--- src/rtl/cfg_info_axi_responder_pkg.sv ---
// Shared types and constants for the read-only core configuration AXI responder:
// configuration struct, register word indices, feature bit positions and AXI enums.
package cfg_info_axi_responder_pkg;

    localparam int unsigned MAX_RULES = 16;

    // Elaborated core configuration as exposed to software; region tables pack rule k
    // into bits [64k+63:64k] of each vector.
    typedef struct packed {
        logic                     RVA;
        logic                     RVB;
        logic                     RVC;
        logic                     RVH;
        logic                     RVV;
        logic                     RVZCB;
        logic                     FpuEn;
        logic                     CvxifEn;
        logic                     ZiCondExtEn;
        logic                     RVS;
        logic                     RVU;
        logic                     DebugEn;
        logic [31:0]              NrCommitPorts;
        logic [31:0]              NrLoadBufEntries;
        logic [31:0]              RASDepth;
        logic [31:0]              BTBEntries;
        logic [31:0]              BHTEntries;
        logic [31:0]              NrPMPEntries;
        logic [31:0]              NrExecuteRegionRules;
        logic [31:0]              NrCachedRegionRules;
        logic [31:0]              NrNonIdempotentRules;
        logic [64*MAX_RULES-1:0]  ExecuteRegionAddrBase;
        logic [64*MAX_RULES-1:0]  ExecuteRegionLength;
        logic [64*MAX_RULES-1:0]  CachedRegionAddrBase;
        logic [64*MAX_RULES-1:0]  CachedRegionLength;
        logic [64*MAX_RULES-1:0]  NonIdempotentAddrBase;
        logic [64*MAX_RULES-1:0]  NonIdempotentLength;
    } cva6_cfg_t;

    localparam cva6_cfg_t cva6_cfg_empty = '0;

    localparam logic [31:0] CFG_MAGIC   = 32'h4356_4136;
    localparam logic [31:0] CFG_VERSION = 32'h0001_0000;

    // Word indices (byte offset / 4) of the scalar register block
    localparam logic [7:0] IDX_MAGIC       = 8'h00;
    localparam logic [7:0] IDX_VERSION     = 8'h01;
    localparam logic [7:0] IDX_FEATURES    = 8'h02;
    localparam logic [7:0] IDX_COMMIT      = 8'h03;
    localparam logic [7:0] IDX_LOAD_BUF    = 8'h04;
    localparam logic [7:0] IDX_RAS         = 8'h05;
    localparam logic [7:0] IDX_BTB         = 8'h06;
    localparam logic [7:0] IDX_BHT         = 8'h07;
    localparam logic [7:0] IDX_PMP         = 8'h08;
    localparam logic [7:0] IDX_NR_EXEC     = 8'h09;
    localparam logic [7:0] IDX_NR_CACHED   = 8'h0A;
    localparam logic [7:0] IDX_NR_NONIDEM  = 8'h0B;

    localparam int unsigned FEATURE_RVA         = 0;
    localparam int unsigned FEATURE_RVB         = 1;
    localparam int unsigned FEATURE_RVC         = 2;
    localparam int unsigned FEATURE_RVH         = 3;
    localparam int unsigned FEATURE_RVV         = 4;
    localparam int unsigned FEATURE_RVZCB       = 5;
    localparam int unsigned FEATURE_FPU_EN      = 6;
    localparam int unsigned FEATURE_CVXIF_EN    = 7;
    localparam int unsigned FEATURE_ZICOND_EN   = 8;
    localparam int unsigned FEATURE_RVS         = 9;
    localparam int unsigned FEATURE_RVU         = 10;
    localparam int unsigned FEATURE_DEBUG_EN    = 11;

    typedef enum logic [1:0] {
        RESP_OKAY   = 2'b00,
        RESP_EXOKAY = 2'b01,
        RESP_SLVERR = 2'b10,
        RESP_DECERR = 2'b11
    } axi_resp_e;

    typedef enum logic [1:0] {
        BURST_FIXED = 2'b00,
        BURST_INCR  = 2'b01,
        BURST_WRAP  = 2'b10,
        BURST_RSVD  = 2'b11
    } axi_burst_e;

    typedef enum logic {
        R_IDLE,
        R_DATA
    } rd_state_e;

    typedef enum logic [1:0] {
        W_IDLE,
        W_DATA,
        W_RESP
    } wr_state_e;

    function automatic logic [31:0] feature_word(input cva6_cfg_t cfg);
        logic [31:0] f;
        f = '0;
        f[FEATURE_RVA]       = cfg.RVA;
        f[FEATURE_RVB]       = cfg.RVB;
        f[FEATURE_RVC]       = cfg.RVC;
        f[FEATURE_RVH]       = cfg.RVH;
        f[FEATURE_RVV]       = cfg.RVV;
        f[FEATURE_RVZCB]     = cfg.RVZCB;
        f[FEATURE_FPU_EN]    = cfg.FpuEn;
        f[FEATURE_CVXIF_EN]  = cfg.CvxifEn;
        f[FEATURE_ZICOND_EN] = cfg.ZiCondExtEn;
        f[FEATURE_RVS]       = cfg.RVS;
        f[FEATURE_RVU]       = cfg.RVU;
        f[FEATURE_DEBUG_EN]  = cfg.DebugEn;
        return f;
    endfunction

endpackage

--- src/rtl/cfg_info_axi_responder_if.sv ---
// AXI4 subset used by the configuration responder: AR/R read path plus AW/W/B write path
// (write data and strobes are not carried because the responder discards them).
interface cfg_info_axi_responder_if #(
    parameter int unsigned AddrWidth = 64,
    parameter int unsigned DataWidth = 32,
    parameter int unsigned IdWidth   = 4
);
    logic                 ar_valid;
    logic                 ar_ready;
    logic [AddrWidth-1:0] ar_addr;
    logic [7:0]           ar_len;
    logic [1:0]           ar_burst;
    logic [IdWidth-1:0]   ar_id;

    logic                 r_valid;
    logic                 r_ready;
    logic [DataWidth-1:0] r_data;
    logic [1:0]           r_resp;
    logic                 r_last;
    logic [IdWidth-1:0]   r_id;

    logic                 aw_valid;
    logic                 aw_ready;
    logic [IdWidth-1:0]   aw_id;

    logic                 w_valid;
    logic                 w_ready;
    logic                 w_last;

    logic                 b_valid;
    logic                 b_ready;
    logic [1:0]           b_resp;
    logic [IdWidth-1:0]   b_id;

    modport master (
        output ar_valid, ar_addr, ar_len, ar_burst, ar_id, r_ready,
               aw_valid, aw_id, w_valid, w_last, b_ready,
        input  ar_ready, r_valid, r_data, r_resp, r_last, r_id,
               aw_ready, w_ready, b_valid, b_resp, b_id
    );

    modport slave (
        input  ar_valid, ar_addr, ar_len, ar_burst, ar_id, r_ready,
               aw_valid, aw_id, w_valid, w_last, b_ready,
        output ar_ready, r_valid, r_data, r_resp, r_last, r_id,
               aw_ready, w_ready, b_valid, b_resp, b_id
    );
endinterface

--- src/rtl/cfg_info_axi_responder_decode.sv ---
// Combinational config-word lookup: 8-bit word index -> data word and AXI response.
// Pure function of the elaborated configuration.
module cfg_info_axi_responder_decode
    import cfg_info_axi_responder_pkg::*;
#(
    parameter cva6_cfg_t CVA6Cfg = cva6_cfg_empty
) (
    input  logic [7:0]  word_idx,
    output logic [31:0] data,
    output axi_resp_e   resp
);
    // Table 0 = execute, 1 = cached, 2 = non-idempotent
    logic [63:0] rule_base  [3][MAX_RULES];
    logic [63:0] rule_len   [3][MAX_RULES];
    logic [31:0] rule_count [3];

    for (genvar gi = 0; gi < MAX_RULES; gi++) begin : g_rule
        assign rule_base[0][gi] = CVA6Cfg.ExecuteRegionAddrBase[64*gi +: 64];
        assign rule_len[0][gi]  = CVA6Cfg.ExecuteRegionLength[64*gi +: 64];
        assign rule_base[1][gi] = CVA6Cfg.CachedRegionAddrBase[64*gi +: 64];
        assign rule_len[1][gi]  = CVA6Cfg.CachedRegionLength[64*gi +: 64];
        assign rule_base[2][gi] = CVA6Cfg.NonIdempotentAddrBase[64*gi +: 64];
        assign rule_len[2][gi]  = CVA6Cfg.NonIdempotentLength[64*gi +: 64];
    end

    assign rule_count[0] = CVA6Cfg.NrExecuteRegionRules;
    assign rule_count[1] = CVA6Cfg.NrCachedRegionRules;
    assign rule_count[2] = CVA6Cfg.NrNonIdempotentRules;

    // word_idx[7:6] selects register block vs table, [5:2] the entry, [1:0] the word
    logic [1:0] tbl_sel;
    logic [3:0] entry;
    logic [1:0] word_sel;

    assign tbl_sel  = word_idx[7:6] - 2'd1;
    assign entry    = word_idx[5:2];
    assign word_sel = word_idx[1:0];

    always_comb begin
        data = '0;
        resp = RESP_OKAY;
        if (word_idx[7:6] == 2'd0) begin
            case (word_idx)
                IDX_MAGIC:      data = CFG_MAGIC;
                IDX_VERSION:    data = CFG_VERSION;
                IDX_FEATURES:   data = feature_word(CVA6Cfg);
                IDX_COMMIT:     data = CVA6Cfg.NrCommitPorts;
                IDX_LOAD_BUF:   data = CVA6Cfg.NrLoadBufEntries;
                IDX_RAS:        data = CVA6Cfg.RASDepth;
                IDX_BTB:        data = CVA6Cfg.BTBEntries;
                IDX_BHT:        data = CVA6Cfg.BHTEntries;
                IDX_PMP:        data = CVA6Cfg.NrPMPEntries;
                IDX_NR_EXEC:    data = CVA6Cfg.NrExecuteRegionRules;
                IDX_NR_CACHED:  data = CVA6Cfg.NrCachedRegionRules;
                IDX_NR_NONIDEM: data = CVA6Cfg.NrNonIdempotentRules;
                default:        resp = RESP_DECERR;
            endcase
        end else if ({28'd0, entry} < rule_count[tbl_sel]) begin
            case (word_sel)
                2'd0:    data = rule_base[tbl_sel][entry][31:0];
                2'd1:    data = rule_base[tbl_sel][entry][63:32];
                2'd2:    data = rule_len[tbl_sel][entry][31:0];
                default: data = rule_len[tbl_sel][entry][63:32];
            endcase
        end
    end

endmodule

--- src/rtl/cfg_info_axi_responder.sv ---
// Read-only AXI4 slave exposing the elaborated core configuration as constant words.
// Reads are decoded per beat; writes are drained and answered SLVERR.
module cfg_info_axi_responder
    import cfg_info_axi_responder_pkg::*;
#(
    parameter cva6_cfg_t   CVA6Cfg   = cva6_cfg_empty,
    parameter int unsigned AddrWidth = 64,
    parameter int unsigned DataWidth = 32,
    parameter int unsigned IdWidth   = 4
) (
    input  logic                     clk_i,
    input  logic                     rst_i,
    cfg_info_axi_responder_if.slave  bus
);
    // Held low during reset and for the reset-release edge so the ready outputs stay 0
    logic rst_done_reg;

    rd_state_e          rd_state_reg, rd_state_next;
    logic [IdWidth-1:0] r_id_reg;
    logic [7:0]         word_idx_reg;
    logic [7:0]         len_reg;
    logic [7:0]         cnt_reg;
    axi_burst_e         burst_reg;
    logic               hi_err_reg;

    wr_state_e          wr_state_reg, wr_state_next;
    logic [IdWidth-1:0] aw_id_reg;

    logic               ar_hs, r_hs, aw_hs, w_hs, b_hs, last_beat;
    logic [31:0]        dec_data;
    axi_resp_e          dec_resp;
    logic [DataWidth-1:0] beat_data;
    axi_resp_e          beat_resp;
    logic               unused_addr_bits;

    assign ar_hs     = bus.ar_valid && bus.ar_ready;
    assign r_hs      = bus.r_valid && bus.r_ready;
    assign aw_hs     = bus.aw_valid && bus.aw_ready;
    assign w_hs      = bus.w_valid && bus.w_ready;
    assign b_hs      = bus.b_valid && bus.b_ready;
    assign last_beat = (cnt_reg == len_reg);
    assign unused_addr_bits = ^bus.ar_addr[1:0];

    cfg_info_axi_responder_decode #(
        .CVA6Cfg (CVA6Cfg)
    ) u_decode (
        .word_idx (word_idx_reg),
        .data     (dec_data),
        .resp     (dec_resp)
    );

    always_ff @(posedge clk_i or posedge rst_i) begin
        if (rst_i) begin
            rst_done_reg <= 1'b0;
            rd_state_reg <= R_IDLE;
            wr_state_reg <= W_IDLE;
        end else begin
            rst_done_reg <= 1'b1;
            rd_state_reg <= rd_state_next;
            wr_state_reg <= wr_state_next;
        end
    end

    // Read burst bookkeeping; address stays put for FIXED and advances mod 256 for INCR
    always_ff @(posedge clk_i or posedge rst_i) begin
        if (rst_i) begin
            r_id_reg     <= '0;
            word_idx_reg <= '0;
            len_reg      <= '0;
            cnt_reg      <= '0;
            burst_reg    <= BURST_FIXED;
            hi_err_reg   <= 1'b0;
        end else if (ar_hs) begin
            r_id_reg     <= bus.ar_id;
            word_idx_reg <= bus.ar_addr[9:2];
            len_reg      <= bus.ar_len;
            cnt_reg      <= '0;
            burst_reg    <= axi_burst_e'(bus.ar_burst);
            hi_err_reg   <= |bus.ar_addr[AddrWidth-1:10];
        end else if (r_hs && !last_beat) begin
            cnt_reg <= cnt_reg + 8'd1;
            if (burst_reg == BURST_INCR) begin
                word_idx_reg <= word_idx_reg + 8'd1;
            end
        end
    end

    always_ff @(posedge clk_i or posedge rst_i) begin
        if (rst_i) begin
            aw_id_reg <= '0;
        end else if (aw_hs) begin
            aw_id_reg <= bus.aw_id;
        end
    end

    always_comb begin
        rd_state_next = rd_state_reg;
        case (rd_state_reg)
            R_IDLE:  if (ar_hs) rd_state_next = R_DATA;
            R_DATA:  if (r_hs && last_beat) rd_state_next = R_IDLE;
            default: rd_state_next = R_IDLE;
        endcase
    end

    always_comb begin
        wr_state_next = wr_state_reg;
        case (wr_state_reg)
            W_IDLE:  if (aw_hs) wr_state_next = W_DATA;
            W_DATA:  if (w_hs && bus.w_last) wr_state_next = W_RESP;
            W_RESP:  if (b_hs) wr_state_next = W_IDLE;
            default: wr_state_next = W_IDLE;
        endcase
    end

    // WRAP (and the reserved encoding) is refused per beat; high address bits mean no slave
    always_comb begin
        beat_data = DataWidth'(dec_data);
        beat_resp = dec_resp;
        if (burst_reg == BURST_WRAP || burst_reg == BURST_RSVD) begin
            beat_data = '0;
            beat_resp = RESP_SLVERR;
        end else if (hi_err_reg) begin
            beat_data = '0;
            beat_resp = RESP_DECERR;
        end
    end

    always_comb begin
        bus.ar_ready = 1'b0;
        bus.r_valid  = 1'b0;
        bus.r_data   = '0;
        bus.r_resp   = RESP_OKAY;
        bus.r_last   = 1'b0;
        bus.r_id     = '0;
        case (rd_state_reg)
            R_IDLE: bus.ar_ready = rst_done_reg;
            R_DATA: begin
                bus.r_valid = 1'b1;
                bus.r_data  = beat_data;
                bus.r_resp  = beat_resp;
                bus.r_last  = last_beat;
                bus.r_id    = r_id_reg;
            end
            default: ;
        endcase
    end

    always_comb begin
        bus.aw_ready = 1'b0;
        bus.w_ready  = 1'b0;
        bus.b_valid  = 1'b0;
        bus.b_resp   = RESP_OKAY;
        bus.b_id     = '0;
        case (wr_state_reg)
            W_IDLE: bus.aw_ready = rst_done_reg;
            W_DATA: bus.w_ready  = 1'b1;
            W_RESP: begin
                bus.b_valid = 1'b1;
                bus.b_resp  = RESP_SLVERR;
                bus.b_id    = aw_id_reg;
            end
            default: ;
        endcase
    end

endmodule

--- src/flat_wrapper.sv ---
// flat-port wrapper written by rule: the top's interface ports become plain ports
module cfg_info_axi_responder_flat import cfg_info_axi_responder_pkg::*;
#(
    parameter cva6_cfg_t   CVA6Cfg   = cva6_cfg_empty,
    parameter int unsigned AddrWidth = 64,
    parameter int unsigned DataWidth = 32,
    parameter int unsigned IdWidth   = 4
)
  (clk_i, rst_i, bus_ar_valid, bus_ar_addr, bus_ar_len, bus_ar_burst, bus_ar_id, bus_r_ready, bus_aw_valid, bus_aw_id, bus_w_valid, bus_w_last, bus_b_ready, bus_ar_ready, bus_r_valid, bus_r_data, bus_r_resp, bus_r_last, bus_r_id, bus_aw_ready, bus_w_ready, bus_b_valid, bus_b_resp, bus_b_id);
  cfg_info_axi_responder_if #(.AddrWidth(AddrWidth), .DataWidth(DataWidth), .IdWidth(IdWidth)) bus_i ();
  input  logic clk_i;
  input  logic rst_i;
  input wire logic [$bits(bus_i.ar_valid)-1:0] bus_ar_valid;
  input wire logic [$bits(bus_i.ar_addr)-1:0] bus_ar_addr;
  input wire logic [$bits(bus_i.ar_len)-1:0] bus_ar_len;
  input wire logic [$bits(bus_i.ar_burst)-1:0] bus_ar_burst;
  input wire logic [$bits(bus_i.ar_id)-1:0] bus_ar_id;
  input wire logic [$bits(bus_i.r_ready)-1:0] bus_r_ready;
  input wire logic [$bits(bus_i.aw_valid)-1:0] bus_aw_valid;
  input wire logic [$bits(bus_i.aw_id)-1:0] bus_aw_id;
  input wire logic [$bits(bus_i.w_valid)-1:0] bus_w_valid;
  input wire logic [$bits(bus_i.w_last)-1:0] bus_w_last;
  input wire logic [$bits(bus_i.b_ready)-1:0] bus_b_ready;
  output wire logic [$bits(bus_i.ar_ready)-1:0] bus_ar_ready;
  output wire logic [$bits(bus_i.r_valid)-1:0] bus_r_valid;
  output wire logic [$bits(bus_i.r_data)-1:0] bus_r_data;
  output wire logic [$bits(bus_i.r_resp)-1:0] bus_r_resp;
  output wire logic [$bits(bus_i.r_last)-1:0] bus_r_last;
  output wire logic [$bits(bus_i.r_id)-1:0] bus_r_id;
  output wire logic [$bits(bus_i.aw_ready)-1:0] bus_aw_ready;
  output wire logic [$bits(bus_i.w_ready)-1:0] bus_w_ready;
  output wire logic [$bits(bus_i.b_valid)-1:0] bus_b_valid;
  output wire logic [$bits(bus_i.b_resp)-1:0] bus_b_resp;
  output wire logic [$bits(bus_i.b_id)-1:0] bus_b_id;
  assign bus_i.ar_valid = bus_ar_valid;
  assign bus_i.ar_addr = bus_ar_addr;
  assign bus_i.ar_len = bus_ar_len;
  assign bus_i.ar_burst = bus_ar_burst;
  assign bus_i.ar_id = bus_ar_id;
  assign bus_i.r_ready = bus_r_ready;
  assign bus_i.aw_valid = bus_aw_valid;
  assign bus_i.aw_id = bus_aw_id;
  assign bus_i.w_valid = bus_w_valid;
  assign bus_i.w_last = bus_w_last;
  assign bus_i.b_ready = bus_b_ready;
  assign bus_ar_ready = bus_i.ar_ready;
  assign bus_r_valid = bus_i.r_valid;
  assign bus_r_data = bus_i.r_data;
  assign bus_r_resp = bus_i.r_resp;
  assign bus_r_last = bus_i.r_last;
  assign bus_r_id = bus_i.r_id;
  assign bus_aw_ready = bus_i.aw_ready;
  assign bus_w_ready = bus_i.w_ready;
  assign bus_b_valid = bus_i.b_valid;
  assign bus_b_resp = bus_i.b_resp;
  assign bus_b_id = bus_i.b_id;
  cfg_info_axi_responder #(.CVA6Cfg(CVA6Cfg), .AddrWidth(AddrWidth), .DataWidth(DataWidth), .IdWidth(IdWidth)) u_core (.clk_i(clk_i), .rst_i(rst_i), .bus(bus_i));
endmodule
--- config.mk ---
export PLATFORM = ihp-sg13g2
export DESIGN_NAME = cfg_info_axi_responder_flat
export DESIGN_NICKNAME = d
export VERILOG_FILES = /design/src/rtl/cfg_info_axi_responder_pkg.sv /design/src/rtl/cfg_info_axi_responder_if.sv /design/src/rtl/cfg_info_axi_responder_decode.sv /design/src/rtl/cfg_info_axi_responder.sv /design/src/flat_wrapper.sv
export SDC_FILE = /design/constraint.sdc
export NUM_CORES = 1
export LEC_CHECK = 0
export BUFFER_PORTS_ARGS = -buffer_cell sg13g2_buf_2
export CORE_ASPECT_RATIO = 0.75
export CORE_MARGIN = 30
export CORE_UTILIZATION = 30
export CTS_BUF_LIST = sg13g2_buf_4 sg13g2_buf_8
export DETAILED_ROUTE_END_ITERATION = 6
export GPL_TIMING_DRIVEN = 0
export PLACE_DENSITY = 0.62
export SLEW_MARGIN = 20
export SYNTH_ARGS = -nofsm -noshare
export SYNTH_HDL_FRONTEND = slang
export SYNTH_SLANG_ARGS = --single-unit
--- constraint.sdc ---
create_clock -name clk_i -period 1.1 [get_ports clk_i]
set_input_delay 0.11 -clock clk_i [delete_from_list [all_inputs] [get_ports clk_i]]
set_output_delay 0.11 -clock clk_i [all_outputs]
set_load 0.05 [all_outputs]
Word level (Yosys, flattened, before mapping). Cells that the tools add are included.

Register bits after elaboration: 39. Bits of input ports: 90. Output and inout port bits: 50. Logic and storage cells: 103.

Add/subtract/negate cells: 3. $lt $le $gt $ge: 3. Equal/unequal tests: 21. Muxes and demuxes: 42. Bitwise logic cells: 3. Reduce and logical (&&, ||, !) cells: 21.

Operators with widths (count): $bmux W1024 S2 (1); $mux W1024 (2); $bmux W64 S4 (1); $mux W32 (8); $mux W64 (2); $bmux W32 S2 (1); $pmux W31 S2 (1); $reduce_or A54 Y1 (1); $mux W8 (5); $eq A8 B3 Y1 const B (4); $eq A8 B4 Y1 const B (4); $lt A4 B32 Y1 (1); $mux W2 (9); $add A8 B1 Y8 const B (2); $eq A8 B2 Y1 const B (2); $reduce_or A12 Y1 (1); $eq A2 B2 Y1 const B (4); $eq A8 B1 Y1 const B (1); $eq A8 B8 Y1 (1); $logic_and A1 B1 Y1 (8); $logic_not A8 Y1 (1); $mux W1 (8); $mux W4 (2); $logic_not A2 Y1 (3); 16 further kinds (20).

Depth between registers and ports, before layout. Gate-level depths: netlist (run 1).

Depth in word-level cells: 14. Mapped depth: 6. Gate-level depth less buffers: 5.

Modules after synthesis. From an unflattened synthesis (run 1), not the netlist that was laid out.

Cells, all modules: 297. Area total of the unflattened synthesis: 4419.9 sq um.

Modules (own cells, without submodules): cfg_info_axi_responder (times used 1, cells an instance 256, area an instance 4102.4 sq um, seq. area each 1910.6 sq um); cfg_info_axi_responder_decode (times used 1, cells an instance 41, area an instance 317.5 sq um, seq. area each 0.0 sq um).

Least setup slack after synthesis (run 1). OpenSTA, ideal clock, no wires.

Path kind: register to output. Start point: reg u_core.rd_state_reg. End point: out bus_r_data[14]. Data arrival time: 1.529 ns. Required time: 0.990 ns. Setup slack: -0.539 ns. Cell stages (with the launch flop): 5. Path buffers: 1. Cells stage by stage: dfrbpq_1 -> nor2b_2 -> nand4_1 -> nor2_1 -> buf_1.

Cells in the longest elaborated chain, start to end: 1.

Ends and longest elaborated chain: start: declaration (line cfg_info_axi_responder.sv:18) `rd_state_e rd_state_reg, rd_state_next;`; start signal: assignment (line cfg_info_axi_responder.sv:59) `rd_state_reg <= rd_state_next;`; $mux W32 (line cfg_info_axi_responder.sv:135) `case (rd_state_reg)`; end: declaration (line flat_wrapper.sv:26) `output wire logic [$bits(bus_i.r_data)-1:0] bus_r_data;`.

No other way between the ends.

Final worst setup path (run 1).
Start point: reg u_core.rd_state_reg. End point: out bus_r_data[30].

Same word-level chain as after synthesis.

==> results of run 1 <==
routing by layer:
metal	vias to the layer above	share of wire	global-route usage
Metal3	29	0.49	0.105
Metal4	0	0.0078	0
Metal1	1261	-	-
Metal2	1036	0.50	0.123
Metal5	-	0	0
metrics by stage:
stage          setup TNS [ps]  hold WS [ps]  power (mW)  cell area [um2]
2_1_floorplan           -2460           191        4.12             4340
6_report                -3140          19.0        5.97             6800
4_1_cts                 -3370          9.38        5.64             6340
5_1_grt                 -5920          2.14        6.23             6800
3_5_place_dp            -5710           262        4.63             5510
3_3_place_gp           -13690           255        4.58             5410
cell families after synthesis:
family,count (synthesis),share of synthesized area
simple gates,99,0.236
compound gates,33,0.0850
other cells,2,0.00352
xor+xnor,13,0.0458
buf+inv,46,0.0819
mux,19,0.0837
flops,39,0.464
cell type report:
cell class	instances	area [um2]	area share
Buffer	39	457	0.0673
Clock buffer	9	131	0.0192
Clock inverter	7	38.1	0.00561
Inverter	7	38.1	0.00561
Multi-Input combinational cell	164	1920	0.283
Sequential cell	39	1940	0.285
Tie cell	20	145	0.0214
Timing Repair Buffer	171	2130	0.313
report_power, final:
part | total [mW] | internal, mW | switching [mW]
registers | 2.94 | 2.68 | 0.262
clock network | 0.665 | 0.319 | 0.345
logic | 2.36 | 1.23 | 1.13
total | 5.97 | 4.23 | 1.74
repair_timing:
item                       4_1_cts  5_1_grt
gates resized for setup         79       36
setup buffers                   28       14
pin swaps                       17       18
setup endpoints to repair       54       47
critical path: cells and delay by family, from the launching register on:
family / cells / cell delay (ps)
flops: 1 / 210
simple gates: 3 / 420
buf+inv: 3 / 300
synth_stat cells (2+ instances only):
cell | n | area share
nand2b_1 | 3 | 0.0066
dfrbpq_1 | 39 | 0.46
or3_2 | 4 | 0.014
nor4_2 | 2 | 0.011
xor2_1 | 8 | 0.028
nand3_1 | 7 | 0.015
buf_1 | 38 | 0.067
a21oi_2 | 6 | 0.021
a21oi_1 | 11 | 0.024
inv_1 | 7 | 0.0092
a21o_1 | 5 | 0.015
nand3b_1 | 3 | 0.0092
nor3_1 | 3 | 0.0066
nor2b_1 | 4 | 0.0088
nand2_1 | 16 | 0.028
xnor2_1 | 5 | 0.018
and2_1 | 19 | 0.042
nand4_1 | 12 | 0.032
o21ai_1 | 11 | 0.024
mux2_1 | 19 | 0.084
nor4_1 | 15 | 0.040
nor2_1 | 8 | 0.014
path summary, 6_finish.rpt:
path	from	endpoint	slack, ps	cells past startpoint
max	u_core.rd_state_reg	bus_r_data[30]	-180	6
min	bus_b_ready	u_core.wr_state_reg[1]	20	2
max reg2reg	u_core.len_reg[4]	u_core.cnt_reg[1]	-90	7
min reg2reg	u_core.r_id_reg[3]	u_core.r_id_reg[3]	320	1
max in group asynchronous	rst_i	u_core.r_id_reg[3]	290	5
min in group asynchronous	rst_i	u_core.word_idx_reg[7]	280	3
==> out/qor.csv, run 1 <==
stage,metric,value,unit
placed_design,hpwl,10900,um
cts,cts.clk_slew.worst_paths,40,ps
sta,finalMaxSlewViolations,0,
cts,htree_levels,3,
logic_synthesis,synthCells,251,
global_routing,grt_usage,0.0566,
finish,diodes,0,
cts,cts_tree,done,
route,drtIter0Drc,118,
power,vdd_ir_drop_max,0.0152,V
floorplanning,n_tap_cell,0,
worst_setup_path,cp-end-kind,output pin,
placed_design,pre_cts_ws,-190,ps
min_path,hp-class,in2reg,
route,ant_nets,0,
worst_setup_path,cp_max_fo,8,
route,wl_metal4,109,um
flow_run,cap_violations,0,
sta,drv_fanout,0,
cts,cts_sinks,39,
global_routing,grt-ovfl-total,0,
worst_setup_path,arrival,1170,ps
route,routed_wl,13900,um
global_routing,grt_max_degree,9,
cts,cts_hold_buf,0,
finish,syn_to_final_growth,64.9,%
floorplanning,dieArea,31500,um2
logic_synthesis,seq_area_frac_synth,0.464,
run_status,violations,negative setup slack,
sta,rsz0062_at_grt,yes,
worst_setup_path,critical_path.cell_chain,nor2b_2 -> nand4_1 -> nor2_2 -> buf_8 -> buf_2 -> buf_8,
placed_design,place.gp.congestion,0.621,
power,p_leak,470,nW
power,power_density,879,nW/um2
sta,skew,9.40,ps
floorplanning,coreArea,13300,um2
sta,hold_viol_final,0,
route,metal2_length,6960,um
floorplanning,die_w,195,um
floorplanning,num_io_pins,140,
finish,fillers,753,
worst_setup_path,crit_type,reg2out,
route,routed-via-count,2326,
logic_synthesis,ys_types,28,
route,wire_per_inst,30.6,um
cts,cts_buffers,9,
finish,nets,541,
worst_setup_path,start_kind,flip-flop,
worst_setup_path,cpMaxStageDelayCell,dfrbpq_2,
sta,final-setup-viol-count,32,
floorplanning,start_util,0.311,
route,drc,0,
sta,fmax,784,MHz
cts,clk_latency,230,ps
run_status,outcome,"finished, violations left",
sta,slew_headroom,0.907,
logic_synthesis,avgSynthCellArea,16.4,um2
global_routing,antenna_found_initial,0,
finish,final_common_cell,buf_2,
logic_synthesis,synth_area,4120,um2
global_routing,grt_first_pass_wirelength,19200,um
finish,drive_above_1_share,0.456,
sta,timing.final.crit_share,1.16,
worst_setup_path,cpMostUsedCell,buf_8,
route,drt_first_pass_iters,4,
sta,tightest_slew,233,ps
logic_synthesis,synth_ff_type,dfrbpq_1,
worst_setup_path,slowest_delay,210,ps
floorplanning,fp.dieH,161,um
sta,finalWorstSetupSlack,-176,ps
global_routing,grt_pass1_vias,2515,
placed_design,numPortBuffers,118,
logic_synthesis,ys_ff_latch,39,
sta,post-route-min-period,1280,ps
route,post_drt_via_cell_ratio,5.10,
finish,utilization,0.513,
logic_synthesis,yosys_warnings,1,
finish,finalNonFillerCells,456,
cts,cts-root-buf,buf_4,
placed_design,dp_cells,401,
route,route.metal3.wl,6870,um
worst_setup_path,worstPathRequired,990,ps
floorplanning,rows,26,
cts,cts_buffer_depth,2,
finish,layout.cells.most_common_list,"111 x buf_2, 53 x buf_1, 34 x buf_8, 24 x dfrbpq_1",
Note: power is estimated with default switching activity, not from simulation.
==> inputs of run 2 (changes only) <==
--- a/config.mk
+++ b/config.mk
@@ -5,6 +5,7 @@
 export SDC_FILE = /design/constraint.sdc
 export NUM_CORES = 1
 export LEC_CHECK = 0
+export ABC_AREA = 1
 export BUFFER_PORTS_ARGS = -buffer_cell sg13g2_buf_2
 export CORE_ASPECT_RATIO = 0.75
 export CORE_MARGIN = 30
@@ -17,3 +18,4 @@
 export SYNTH_ARGS = -nofsm -noshare
 export SYNTH_HDL_FRONTEND = slang
 export SYNTH_SLANG_ARGS = --single-unit
+export TNS_END_PERCENT = 20
==> run 2 against run 1 <==
The run still ends with negative setup slack unresolved. Final cell count rose by 5.9%. Worst setup slack got worse by 63 ps. Clock power hardly changed. Sequential share of layout area is 0.11 points lower. Power up 15%. Register-to-register slack got worse by 110 ps. Core utilization fell by 2.8 points. Worst hold slack better by 39 ps.
==> out/qor.csv, run 2 <==
stage,metric,value,unit
cts,cts-root-buf,buf_4,
route,wl_metal4,302,um
global_routing,grt_pass1_vias,2566,
floorplanning,n_tap_cell,0,
placed_design,hpwl,11100,um
finish,drive_above_1_share,0.377,
worst_setup_path,cpMostUsedCell,buf_16,
logic_synthesis,ys_types,27,
sta,drv_fanout,0,
min_path,hp-class,in2reg,
cts,cts_sinks,39,
logic_synthesis,yosysTopAreaCellShare,0.447,
placed_design,dp_cells,448,
route,wire_per_inst,29.4,um
global_routing,grt_first_pass_wirelength,18900,um
global_routing,antenna_found_initial,0,
route,routed-via-count,2489,
finish,nets,568,
finish,final_common_cell,buf_2,
power,finalPower,6.85,mW
logic_synthesis,post-synth-top-count-cell,nand2_1,
placed_design,numPortBuffers,118,
route,routed_wl,14200,um
finish,finalNonFillerCells,483,
floorplanning,dieArea,32300,um2
logic_synthesis,avgSynthCellArea,14.4,um2
cts,cts_buffer_depth,2,
floorplanning,num_io_pins,140,
cts,cts_buffers,9,
placed_design,postPlaceCellArea,5630,um2
floorplanning,rows,27,
worst_setup_path,crit_type,reg2out,
sta,timing.final.crit_share,1.22,
logic_synthesis,ys_ff_latch,39,
power,power_density,1010,nW/um2
floorplanning,start_util,0.305,
global_routing,grt_usage,0.0555,
finish,syn_to_final_growth,58.9,%
floorplanning,coreArea,14000,um2
power,p_leak,514,nW
floorplanning,die_w,198,um
worst_setup_path,cpMaxStageDelayCell,dfrbpq_2,
sta,hold_viol_final,0,
sta,tns,-6560,ps
logic_synthesis,seq_area_frac_synth,0.447,
worst_setup_path,worstPathRequired,990,ps
sta,whs,58.1,ps
worst_setup_path,cp_max_fo,8,
sta,final-setup-viol-count,48,
flow_run,cap_violations,0,
floorplanning,fp.dieH,163,um
route,post_drt_via_cell_ratio,5.15,
sta,slew_headroom,0.899,
worst_setup_path,critical_path.cell_chain,buf_16 -> nand3b_1 -> nor4_2 -> buf_2 -> buf_16 -> buf_8 -> buf_16,
global_routing,grt_max_degree,9,
worst_setup_path,startpoint,u_core.rd_state_reg,
cts,cts_tree,done,
worst_setup_path,crit_buf_inv,5,
min_path,min_from,bus_aw_id[3],
finish,fin_area,6790,um2
worst_setup_path,reg2reg_from,u_core.rd_state_reg,
route,drt_first_pass_iters,4,
placed_design,place.gp.congestion,0.602,
finish,utilization,0.484,
logic_synthesis,synth_area,4270,um2
worst_setup_path,start_kind,flip-flop,
logic_synthesis,synth_ff_type,dfrbpq_1,
finish,diodes,0,
route,route.metal3.wl,6570,um
run_status,violations,negative setup slack,
logic_synthesis,synth_area_leaders,"dfrbpq_1 45%, nand2_1 8.3%, mux2_1 6.4%",
logic_synthesis,synth_top_area_cell,dfrbpq_1,
finish,layout.cells.most_common_list,"106 x buf_2, 48 x nand2_1, 41 x buf_1, 39 x inv_1, 30 x dfrbpq_1",
power,vdd_ir_drop_max,0.0108,V
cts,clk_latency,230,ps
route,drc,0,
logic_synthesis,synth_commonest_cells,"49 x nand2_1, 39 x dfrbpq_1, 32 x buf_1, 32 x inv_1, 22 x nand3_1",
sta,finalMaxSlewViolations,0,
route,ant_nets,0,
global_routing,grt-ovfl-total,0,
run_status,outcome,"finished, violations left",
cts,cts.clk_slew.worst_paths,40,ps
worst_setup_path,slowest_delay,230,ps
sta,post-route-min-period,1340,ps
worst_setup_path,arrival,1230,ps
sta,tightest_slew,252,ps
worst_setup_path,cp-end-kind,output pin,
sta,rsz0062_at_grt,yes,
route,drtIter0Drc,94,
sta,finalWorstSetupSlack,-239,ps
sta,fmax,747,MHz
logic_synthesis,synthCells,297,
cts,htree_levels,3,
logic_synthesis,yosys_warnings,1,
worst_setup_path,cpLargestDelayFamily,buffers and inverters,
placed_design,pre_cts_ws,-535,ps
sta,skew,5.79,ps
route,metal2_length,7320,um
run 2: repair_timing:
action,CTS,global route
hold buffers,0,1
setup endpoints to repair,46,49
gates resized for setup,74,25
setup buffers,16,4
hold endpoints to repair,0,1
cloned,0,0
pin swaps,8,4
run 2: cell type report:
cell class | count | area [um2]
repair buffers | 154 | 1970
tie cells | 20 | 145
fillers | 824 | 7220
plain buffers | 36 | 543
multi-input cells | 184 | 1850
flip-flops and latches | 39 | 1930
clock buffers | 9 | 131
inverters | 34 | 192
clock inverters | 7 | 38.1
run 2: cells by family (layout without fill, tap and decap cells):
group                  after synthesis  count (layout)  share of synthesized area
AND/OR/NAND/NOR                    131             131                      0.265
flip-flops                          39              39                      0.447
multiplexers                        15              15                     0.0637
buffers and inverters               72             240                      0.125
XOR/XNOR                            12              12                     0.0408
other                                2              20                    0.00340
AO/OA/AOI/OAI                       26              26                     0.0552
run 2: worst paths after layout:
check / end / slack, ps / cells past startpoint
worst max-delay path: bus_r_data[4] / -240 / 7
worst min-delay path: u_core.aw_id_reg[3] / 60 / 3
worst max register to register: u_core.word_idx_reg[0] / -200 / 10
worst min register to register: u_core.aw_id_reg[3] / 300 / 2
max in group asynchronous: u_core.len_reg[0] / 200 / 5
min in group asynchronous: u_core.word_idx_reg[4] / 300 / 3
run 2: power breakdown:
part / switching [mW] / internal [mW]
clock network: 0.346 / 0.319
registers: 0.261 / 2.73
logic: 1.63 / 1.56
total: 2.24 / 4.62
run 2: worst register-to-register path: cells and delay by family (launching register included):
kind / cells / stage delay, ps
AOI/OAI and AO/OA: 1 / 110
buffers and inverters: 5 / 580
DFF: 1 / 230
and+or+nand+nor: 4 / 270
run 2: metal layers:
layer | part of all wire | up-vias | GRT usage
Metal5 | 0 | - | 0
Metal4 | 0.021 | 0 | 0
Metal3 | 0.46 | 45 | 0.0969
Metal2 | 0.52 | 1118 | 0.128
Metal1 | - | 1326 | -
==> inputs of run 3 (changes only) <==
--- a/config.mk
+++ b/config.mk
@@ -6,7 +6,7 @@
 export NUM_CORES = 1
 export LEC_CHECK = 0
 export ABC_AREA = 1
-export BUFFER_PORTS_ARGS = -buffer_cell sg13g2_buf_2
+export BUFFER_PORTS_ARGS = -buffer_cell sg13g2_buf_1
 export CORE_ASPECT_RATIO = 0.75
 export CORE_MARGIN = 30
 export CORE_UTILIZATION = 30
==> run 3 against run 2 <==
The run still ends with negative setup slack unresolved. Highest routed layer unchanged. Critical path depth shrank 1. Maximum frequency shrank 3.9%. Via count shrank 3.9%.
==> out/qor.csv, run 3 (synthesized netlist as in run 2, its figures left out) <==
stage,metric,value,unit
run_status,outcome,"finished, violations left",
run_status,violations,negative setup slack,
route,route.metal3.wl,6390,um
sta,finalWorstSetupSlack,-294,ps
power,vdd_ir_drop_max,0.00864,V
sta,rsz0062_at_grt,yes,
cts,cts_hold_buf,0,
sta,fmax,718,MHz
sta,whs,30.8,ps
global_routing,grt-ovfl-total,0,
cts,cts-root-buf,buf_4,
floorplanning,num_io_pins,140,
sta,post-route-min-period,1390,ps
floorplanning,rows,27,
cts,cts_tree,done,
sta,drv_fanout,0,
finish,seq_area,1940,um2
global_routing,antenna_found_initial,0,
global_routing,grt_pass1_vias,2588,
floorplanning,fp.dieH,163,um
route,wire_per_inst,28.3,um
worst_setup_path,worstPathRequired,990,ps
power,finalPower,6.84,mW
finish,nets,569,
cts,cts_buffers,9,
finish,utilization,0.472,
route,drt_first_pass_iters,4,
placed_design,hpwl,11000,um
floorplanning,coreArea,14000,um2
floorplanning,start_util,0.305,
worst_setup_path,cp-end-kind,output pin,
sta,tightest_slew,259,ps
global_routing,grt_max_degree,9,
route,drtIter0Drc,97,
finish,fin_area,6620,um2
cts,cts.clk_slew.worst_paths,40,ps
placed_design,dp_cells,449,
route,drc,0,
sta,final-setup-viol-count,22,
cts,cts_sinks,39,
route,ant_nets,0,
power,p_leak,515,nW
placed_design,postPlaceCellArea,5420,um2
worst_setup_path,cp_max_fo,5,
floorplanning,dieArea,32300,um2
route,post_drt_via_cell_ratio,4.94,
floorplanning,n_tap_cell,0,
sta,timing.final.crit_share,1.27,
placed_design,numPortBuffers,118,
finish,fillers,838,
route,routed_wl,13700,um
cts,cts_buffer_depth,2,
route,wl_metal4,61,um
sta,slew_headroom,0.897,
global_routing,grt_usage,0.0552,
placed_design,place.gp.congestion,0.605,
worst_setup_path,start_kind,flip-flop,
worst_setup_path,crit_type,reg2out,
global_routing,grt_first_pass_wirelength,19100,um
worst_setup_path,arrival,1280,ps
finish,diodes,0,
finish,drive_above_1_share,0.209,
sta,finalMaxSlewViolations,0,
finish,finalNonFillerCells,484,
finish,syn_to_final_growth,55.0,%
flow_run,cap_violations,0,
floorplanning,die_w,198,um
finish,multi_input_comb_area,1870,um2
sta,hold_viol_final,0,
finish,layout.cells.most_common_list,"140 x buf_1, 47 x nand2_1, 37 x inv_1",
route,metal2_length,7220,um
power,power_density,1030,nW/um2
finish,final_common_cell,buf_1,
min_path,hp-class,in2reg,
cts,htree_levels,3,
sta,skew,7.81,ps
route,routed-via-count,2391,
cts,clk_latency,230,ps
==> run 3: changes by cell type in the layout (fill, tap and decap cells not counted), moves of 4 or more <==
cell | before | now
buf_2 | 106 | 11
dfrbpq_1 | 30 | 22
dfrbpq_2 | 9 | 17
nor2_1 | 15 | 11
buf_1 | 41 | 140
nor2_2 | 5 | 9
==> run 3: layout make-up <==
class,instances,area share
sequential,39,0.293
multi-input combinational,184,0.283
timing repair buffer,155,0.272
buffer,36,0.0754
inverter,34,0.0296
tie,20,0.0219
clock buffer,9,0.0197
clock inverter,7,0.00576
==> run 3: metrics by stage <==
step | TNS [ps] | setup WS (ps)
after detailed placement | -13580 | -531
after global routing | -5780 | -383
after CTS | -2570 | -191
final | -3670 | -294
after global placement | -13030 | -276
after floorplan | -7380 | -410
==> run 3: repair_timing <==
item / 4_1_cts / 5_1_grt
endpoints found under the setup margin: 49 / 53
setup buffers: 20 / 2
pin swaps: 10 / 5
resized for setup: 109 / 29
==> run 3: worst max-delay path: stages, from the launching register on <==
cell,delay (ps)
dfrbpq_2,210
inv_1,80
nand3b_1,170
nor4_2,230
buf_2,180
buf_2,100
buf_8,90
==> run 3: power breakdown <==
part | switching, mW | internal, mW
registers | 0.271 | 2.75
clock network | 0.348 | 0.319
logic | 1.64 | 1.51
total | 2.26 | 4.58
==> run 3: path summary, 6_finish.rpt <==
kind,startpoint,to,depth (start not counted),slack (ps)
setup / recovery,u_core.burst_reg[1],bus_r_data[17],6,-290
hold / removal,bus_b_ready,u_core.wr_state_reg[1],2,30
setup reg to reg,u_core.cnt_reg[1],u_core.word_idx_reg[6],10,-20
hold reg to reg,u_core.aw_id_reg[3],u_core.aw_id_reg[3],2,300
max in group asynchronous,rst_i,u_core.word_idx_reg[6],5,230
min in group asynchronous,rst_i,u_core.word_idx_reg[4],3,260
==> run 3: metal layers <==
metal,track usage,vias to the layer above,part of all wire
Metal4,0,0,0.0045
Metal2,0.129,1048,0.53
Metal3,0.0952,17,0.47
Metal1,-,1326,-
Metal5,0,-,0
